$ cat config.mk
export PLATFORM = asap7
export DESIGN_NAME = datapoint_buffer_arbiter
export DESIGN_NICKNAME = d
export VERILOG_FILES = /design/src/rtl/datapoint_buffer_arbiter.sv
export SDC_FILE = /design/constraint.sdc
export NUM_CORES = 1
export LEC_CHECK = 0
export BUFFER_PORTS_ARGS = -buffer_cell BUFx2_ASAP7_75t_R
export CORE_MARGIN = 1
export CORE_UTILIZATION = 55
export CORNER = BC
export CTS_CLUSTER_DIAMETER = 20
export CTS_CLUSTER_SIZE = 24
export DETAILED_ROUTE_END_ITERATION = 8
export GPL_ROUTABILITY_DRIVEN = 0
export PLACE_DENSITY = 0.89
export SKIP_CTS_REPAIR_TIMING = 1
export SLEW_MARGIN = 30
export SYNTH_ARGS = -nofsm -noshare
export SYNTH_HDL_FRONTEND = slang
export SYNTH_SLANG_ARGS = --single-unit
$ cat constraint.sdc
# times in ps, capacitances in fF
create_clock -name clock -period 740 [get_ports clock]
set_input_delay 148 -clock clock [delete_from_list [all_inputs] [get_ports clock]]
set_output_delay 148 -clock clock [all_outputs]
set_load 1 [all_outputs]
$ cat src/rtl/datapoint_buffer_arbiter.sv
// Arbitrates the single-port datapoint buffer between host writes and a read-burst streamer.
// Optional: define DPBUF_WR_INTERLEAVE_EN to accept host writes while a beat is held.
module datapoint_buffer_arbiter #(
  parameter int ADDR_W = 10,
  parameter int DATA_W = 16,
  parameter int LEN_W  = ADDR_W + 1
) (
  input  logic              clock,
  input  logic              reset,
  input  logic              io_wrValid,
  input  logic [ADDR_W-1:0] io_wrAddr,
  input  logic [DATA_W-1:0] io_wrData,
  output logic              io_wrReady,
  input  logic              io_rdStart,
  input  logic [ADDR_W-1:0] io_rdBase,
  input  logic [LEN_W-1:0]  io_rdLen,
  output logic              io_rdValid,
  output logic [DATA_W-1:0] io_rdData,
  input  logic              io_rdReady,
  output logic              io_rdBusy,
  output logic              io_rdDone,
  output logic              io_memWrEna,
  output logic [ADDR_W-1:0] io_memAddr,
  output logic [DATA_W-1:0] io_memDataIn,
  input  logic [DATA_W-1:0] io_memRdData
);

  typedef enum logic [2:0] {IDLE, RD_ISSUE, RD_CAP, RD_HOLD, DONE} state_t;

  state_t            r_state, w_next;
  logic [ADDR_W-1:0] r_base;
  logic [LEN_W-1:0]  r_len, r_cnt, w_cntInc;
  logic [DATA_W-1:0] r_rdData;
  logic              r_rdValid;
  logic              w_wrReady, w_wrAcc, w_rdAcc;
  logic [ADDR_W-1:0] w_rdAddr;

  assign w_cntInc = r_cnt + 1'b1;
  assign w_rdAddr = r_base + r_cnt[ADDR_W-1:0];
  assign w_rdAcc  = r_rdValid && io_rdReady;

  always_comb begin
    w_next    = r_state;
    w_wrReady = 1'b0;
    case (r_state)
      IDLE: begin
        w_wrReady = !io_rdStart;
        if (io_rdStart) w_next = (io_rdLen == '0) ? DONE : RD_ISSUE;
      end
      RD_ISSUE: w_next = RD_CAP;
      RD_CAP:   w_next = RD_HOLD;
      RD_HOLD: begin
`ifdef DPBUF_WR_INTERLEAVE_EN
        w_wrReady = 1'b1;
`endif
        if (w_rdAcc) w_next = (w_cntInc == r_len) ? DONE : RD_ISSUE;
      end
      DONE:     w_next = IDLE;
      default:  w_next = IDLE;
    endcase
  end

  // Combinational outputs are gated by reset so everything reads 0 while reset is held.
  always_comb begin
    w_wrAcc      = reset && io_wrValid && w_wrReady;
    io_wrReady   = reset && w_wrReady;
    io_memWrEna  = w_wrAcc;
    io_memAddr   = '0;
    io_memDataIn = '0;
    if (w_wrAcc) begin
      io_memAddr   = io_wrAddr;
      io_memDataIn = io_wrData;
    end else if (reset && r_state == RD_ISSUE) begin
      io_memAddr = w_rdAddr;
    end
  end

  assign io_rdBusy  = (r_state != IDLE);
  assign io_rdDone  = (r_state == DONE);
  assign io_rdValid = r_rdValid;
  assign io_rdData  = r_rdData;

  always_ff @(posedge clock or negedge reset) begin
    if (!reset) begin
      r_state   <= IDLE;
      r_base    <= '0;
      r_len     <= '0;
      r_cnt     <= '0;
      r_rdData  <= '0;
      r_rdValid <= 1'b0;
    end else begin
      r_state <= w_next;
      case (r_state)
        IDLE: if (io_rdStart && io_rdLen != '0) begin
          r_base <= io_rdBase;
          r_len  <= io_rdLen;
          r_cnt  <= '0;
        end
        RD_CAP: begin
          r_rdData  <= io_memRdData;
          r_rdValid <= 1'b1;
        end
        RD_HOLD: if (w_rdAcc) begin
          r_cnt     <= w_cntInc;
          r_rdValid <= 1'b0;
        end
        default: ;
      endcase
    end
  end

endmodule
==> flow_summary.json, run 1 <==
{
  "status": "completed",
  "powerDensity_nw_per_um2": 7130,
  "synth_top_area_share_pct": 38.8,
  "die_w_um": 11.6,
  "synth_area_um2": 50.8,
  "relSlewSlack_pct": 36.6,
  "clock_sinks": 52,
  "finalHoldViolCount": 0,
  "overflow": 0,
  "clock_path_buffers": 2,
  "die_h_um": 11.6,
  "grtUsageTotal_pct": 8.85,
  "num-fill-cells": 476,
  "rows": 35,
  "cpMostUsedCell": "BUFx2",
  "dp.cells": 584,
  "wl_m2_um": 351,
  "fin_cells": 592,
  "clk_pin_slew_ps": 36,
  "crit_path_start_kind": "input port",
  "cpPeakStageDelay_ps": 79,
  "critPathKind": "in -> out",
  "cp_slowest_cell": "AND3x1",
  "routed_wirelength_um": 988,
  "crit_path_end_kind": "output port",
  "synth.area.top_cells": "DFFASRHQNx1 39%, AO21x1 9.1%, NOR2x1 7.7%",
  "final_nets": 590,
  "leakage_nw": 32.9,
  "clock_latency_ps": 43,
  "grt_max_degree": 56,
  "path_cells": "BUFx2, AND3x1, AND2x2, AO221x1, BUFx2",
  "avgSynthCellArea_um2": 0.135,
  "start_util_pct": 56.3,
  "synth_top_area_cell": "DFFASRHQNx1",
  "cts_tree": "done",
  "async_flop_share_pct": 100,
  "max_freq_mhz": 1900,
  "slew_violations": 0,
  "vias": 3874,
  "wl_m4_um": 106,
  "io_buffer_count": 114,
  "antennaDiodeCount": 0,
  "synth_cells": 377,
  "avgViaCountPerCell": 6.54,
  "ctsHtreeMaxLevel": 2,
  "io_pins": 115,
  "fp.coreArea_um2": 90.3,
  "synth-seq-cells": 52,
  "critical_path.max_fanout": 55,
  "synth_most_common_cell": "AO21x1",
  "die_area_um2": 135,
  "cts_buffers": 5,
  "period_needed_ps": 527,
  "worst_slack_ps": 213,
  "peakVddDrop_mv": 2.30,
  "grt_pass1_vias": 3695,
  "synth.distinct_cells": 34,
  "syn2layout_area_growth_pct": 22.3,
  "worstMarginPinSlew_ps": 203,
  "yosysSeqAreaShare_pct": 38.8,
  "period_share_pct": 71.2,
  "synth_flop_cell": "DFFASRHQNx1",
  "grt_pass1_wl_um": 1620,
  "finalSetupViolCount": 0,
  "yosys_warnings": 1,
  "ctsRootBufferMaster": "BUFx2",
  "setup_tns_ps": 0,
  "drt_iter0_markers": 100,
  "dr_wl_m3_um": 468,
  "worstPathRequired_ps": 592,
  "wl_per_cell_um": 1.67,
  "drc": 0,
  "first_pass_iters": 4,
  "grt_setup_unrepaired": "false",
  "dpl.hpwl_um": 778,
  "arrival_ps": 379,
  "drive_above_1_share_pct": 36.8,
  "antenna_left": 0,
  "fin_worst_skew_ps": 4.32,
  "dp_slack_ps": 217,
  "drv_cap": 0,
  "synth_common_cells": "53 x AO21x1, 52 x DFFASRHQNx1, 45 x NOR2x1, 38 x INVx1, 28 x AND3x1",
  "topRoutingLayerUsed": "M5",
  "hold_path_class": "reg -> reg"
}
==> stage by stage <==
stage | total power [mW] | util (%) | hold slack [ps] | area (µm²)
2_1_floorplan | 0.351 | - | 49.9 | 53.1
3_3_place_gp | 0.385 | 67.7 | 51.3 | 61.1
3_5_place_dp | 0.389 | 67.7 | 51.5 | 61.1
4_1_cts | 0.444 | 68.8 | 52.2 | 62.1
5_1_grt | 0.459 | 68.8 | 55.1 | 62.1
6_report | 0.443 | 68.8 | 51.9 | 62.1
==> per-layer routing <==
| metal | GRT usage, % | vias up |
|---|---|---|
| M7 | 0 | - |
| M6 | 0 | 0 |
| M5 | 3.64 | 0 |
| M4 | 2.36 | 64 |
| M3 | 17.7 | 259 |
| M2 | 19.8 | 2041 |
| M1 | - | 1510 |
==> worst max-delay path: cells and delay by family <==
family          cells  cell delay [ps]
compound gates      1               21
buf+inv             2               78
simple gates        2              110
==> cell families after synthesis <==
kind of cell	after synthesis	synth area share (%)
AND/OR/NAND/NOR	126	22.3
AO/OA/AOI/OAI	96	19.9
buffers and inverters	67	7.92
flip-flops	52	38.8
XOR/XNOR	31	9.81
adder cells (fa/ha/maj)	4	1.18
other	1	0.0861
==> power by group <==
part / switching, mW / total, mW / leakage, nW / internal (mW)
combinational: 0.0731 / 0.202 / 26.4 / 0.129
clock: 0.0362 / 0.0573 / 0.605 / 0.0210
sequential: 0.0459 / 0.184 / 5.90 / 0.138
total: 0.155 / 0.443 / 32.9 / 0.288
==> final cells by class <==
class                           count  area, µm²  share of cell area, %
Multi-Input combinational cell    257       27.0                   43.5
Timing Repair Buffer              115       8.40                   13.5
Tie cell                           52       2.27                   3.66
Sequential cell                    52       19.7                   31.7
Tap cell                           70       2.04                   3.28
Inverter                           38       1.66                   2.67
Clock inverter                      2      0.408                  0.657
Clock buffer                        6      0.598                  0.962
==> flip-flops by register name, indices dropped and copies added, names as in the netlist <==
signal,cells
r_state,3
r_base,10
r_len,11
io_rdValid,1
io_rdData,16
r_cnt,11
==> path summary, 6_finish.rpt <==
check / start / end / slack, ps / cells after the start
min in group asynchronous: reset / io_rdData[1] / 125 / 1
max in group asynchronous: reset / r_len[3] / 566 / 1
setup / recovery: reset / io_memAddr[9] / 213 / 5
hold reg to reg: io_rdValid / io_rdValid / 52 / 2
setup reg to reg: r_cnt[0] / r_state[2] / 443 / 6
hold / removal: io_rdValid / io_rdValid / 52 / 2
==> layout by cell type, fill, tap and decap left out, types with 7 or more instances in the layout <==
cell,netlist,routed
AND3x1,28,28
OR4x1,7,7
TIEHIx1,1,52
OAI21x1,7,7
OR3x1,10,10
BUFx2,24,119
XOR2x2,8,8
AO21x1,53,53
AO32x1,8,8
OA21x2,8,8
INVx1,38,38
OR2x2,10,10
NAND2x1,8,8
XNOR2x2,22,22
DFFASRHQNx1,52,52
NOR2x1,45,45
AND2x2,8,8
Note: power is estimated with default switching activity, not from simulation.
==> run 2: changes to the inputs <==
Settings changed: CORE_UTILIZATION 55 to 48, PLACE_DENSITY 0.89 to 0.83.
Clock period 740 ps to 434 ps, I/O delays scaled along.
==> run 2 against run 1 <==
Compared with the run above:
- wire length grew 1.2%
- clock power grew 46%
- setup slack lost 170 ps
- count of clock-buffer cells in the layout shrank 1
- utilization shrank 8.1 points
- critical endpoint is now io_memAddr[8]
- largest cell class unchanged
==> flow_summary.json, run 2 (synthesized netlist as in run 1, its figures left out) <==
{
  "status": "completed",
  "cts_buffers": 5,
  "leakage_nw": 32.8,
  "die_h_um": 12.3,
  "clock_path_buffers": 2,
  "rrSetupSlack_ps": 145,
  "max_freq_mhz": 2550,
  "rr_endpoint": "r_state[2]",
  "antennaDiodeCount": 0,
  "stdcell_area_um2": 62.3,
  "drive_above_1_share_pct": 37.0,
  "dpl.hpwl_um": 804,
  "grtUsageTotal_pct": 8.08,
  "r2r_start": "r_cnt[0]",
  "num-fill-cells": 531,
  "largest_reg_flops": 16,
  "powerDensity_nw_per_um2": 11900,
  "drt_iter0_markers": 86,
  "finalHoldViolCount": 0,
  "io_pins": 115,
  "wl_per_cell_um": 1.67,
  "hold_path_class": "in -> async",
  "routed_wirelength_um": 1000,
  "period_share_pct": 90.5,
  "ctsRootBufferMaster": "BUFx2",
  "worstPathRequired_ps": 347,
  "total_power_uw": 741,
  "crit_family": "compound AO/OA/AOI/OAI gates",
  "cpPeakStageDelay_ps": 69,
  "final_util_pct": 60.7,
  "grt_setup_unrepaired": "false",
  "drv_cap": 0,
  "first_pass_iters": 3,
  "peakVddDrop_mv": 4.00,
  "layout_commonest_cell": "BUFx2",
  "crit_path_start_kind": "register",
  "crit_cells": 9,
  "die_w_um": 12.3,
  "cp_slowest_cell": "DFFASRHQNx1",
  "grt_max_degree": 35,
  "clock_sinks": 52,
  "worstMarginPinSlew_ps": 200,
  "crit_path_start": "r_cnt[1]",
  "slew_violations": 0,
  "period_needed_ps": 393,
  "drc": 0,
  "io_buffer_count": 114,
  "rows": 37,
  "r2r_cells": 6,
  "place_area_um2": 61.4,
  "finalSetupViolCount": 0,
  "path_buf_inv": 2,
  "final_nets": 592,
  "relSlewSlack_pct": 37.5,
  "fin_worst_skew_ps": 7.23,
  "grt_pass1_vias": 3665,
  "grt_pass1_wl_um": 1650,
  "final_cell_mix": "119 x BUFx2, 53 x AO21x1, 52 x DFFASRHQNx1, 52 x TIEHIx1, 45 x NOR2x1",
  "die_area_um2": 151,
  "start_util_pct": 49.6,
  "clock_latency_ps": 47,
  "arrival_ps": 306,
  "ctsHtreeMaxLevel": 2,
  "avgViaCountPerCell": 6.42,
  "cts_tree": "done",
  "crit_path_end_kind": "output port",
  "vias": 3838,
  "antenna_left": 0,
  "overflow": 0,
  "clk_pin_slew_ps": 41,
  "critical_path.max_fanout": 10,
  "endpoint": "io_memAddr[8]",
  "path_cells": "INVx1, FAx1, MAJx2, OA221x2, OA21x2, AND3x1, OA211x2, AO221x1, BUFx2",
  "setup_tns_ps": 0,
  "critPathKind": "reg -> out",
  "fp.coreArea_um2": 102,
  "syn2layout_area_growth_pct": 22.5
}
run 2: changes by cell type in the layout (fill, tap and decap cells not counted), sizes merged:
| cell | delta |
|---|---|
| BUF | +1 |
| INV | +1 |
run 2: power by group:
group	switching, mW	leakage [nW]	internal (mW)
registers	0.0766	5.90	0.236
logic	0.125	26.5	0.219
clock network	0.0625	0.409	0.0213
total	0.264	32.8	0.477
run 2: worst min path at each step:
stage                 end  slack, ps  cells after the start
5_1_grt        r_state[1]         41                      1
3_3_place_gp   io_rdValid         51                      2
4_1_cts        r_state[0]         44                      1
3_5_place_dp    r_cnt[10]         52                      2
6_report       r_state[0]         41                      1
2_1_floorplan   r_cnt[10]         50                      2
run 2: worst reg2reg max path: stages (launching register included):
cell	delay, ps
DFFASRHQNx1	75
OR5x1	60
OR5x2	53
XNOR2x1	12
AND5x1	34
AND5x1	31
OA21x2	16
run 2: layout make-up:
class	instances	area, µm²	share of cell area, %
Multi-Input combinational cell	257	27.0	43.4
Sequential cell	52	19.7	31.7
Timing Repair Buffer	117	8.57	13.8
Tie cell	52	2.27	3.65
Tap cell	74	2.16	3.47
Inverter	38	1.66	2.67
Clock inverter	3	0.467	0.749
Clock buffer	5	0.365	0.585
run 2: routing by layer:
metal	part of all wire [%]	up-vias	global-route usage (%)	wire length (µm)
M1	-	1514	-	-
M2	36	2021	17.5	360
M3	47	240	16.1	471
M4	10	63	2.69	102
M5	6.5	0	3.38	65
M6	0	0	0	0
M7	0	-	0	0
run 2: through the flow:
step	hold WS, ps	instances	setup slack [ps]
final	41.0	598	41.2
after global placement	51.2	590	98.2
after CTS	43.9	598	41.5
after floorplan	49.9	428	125
after detailed placement	51.7	590	95.5
after global routing	40.7	598	28.1
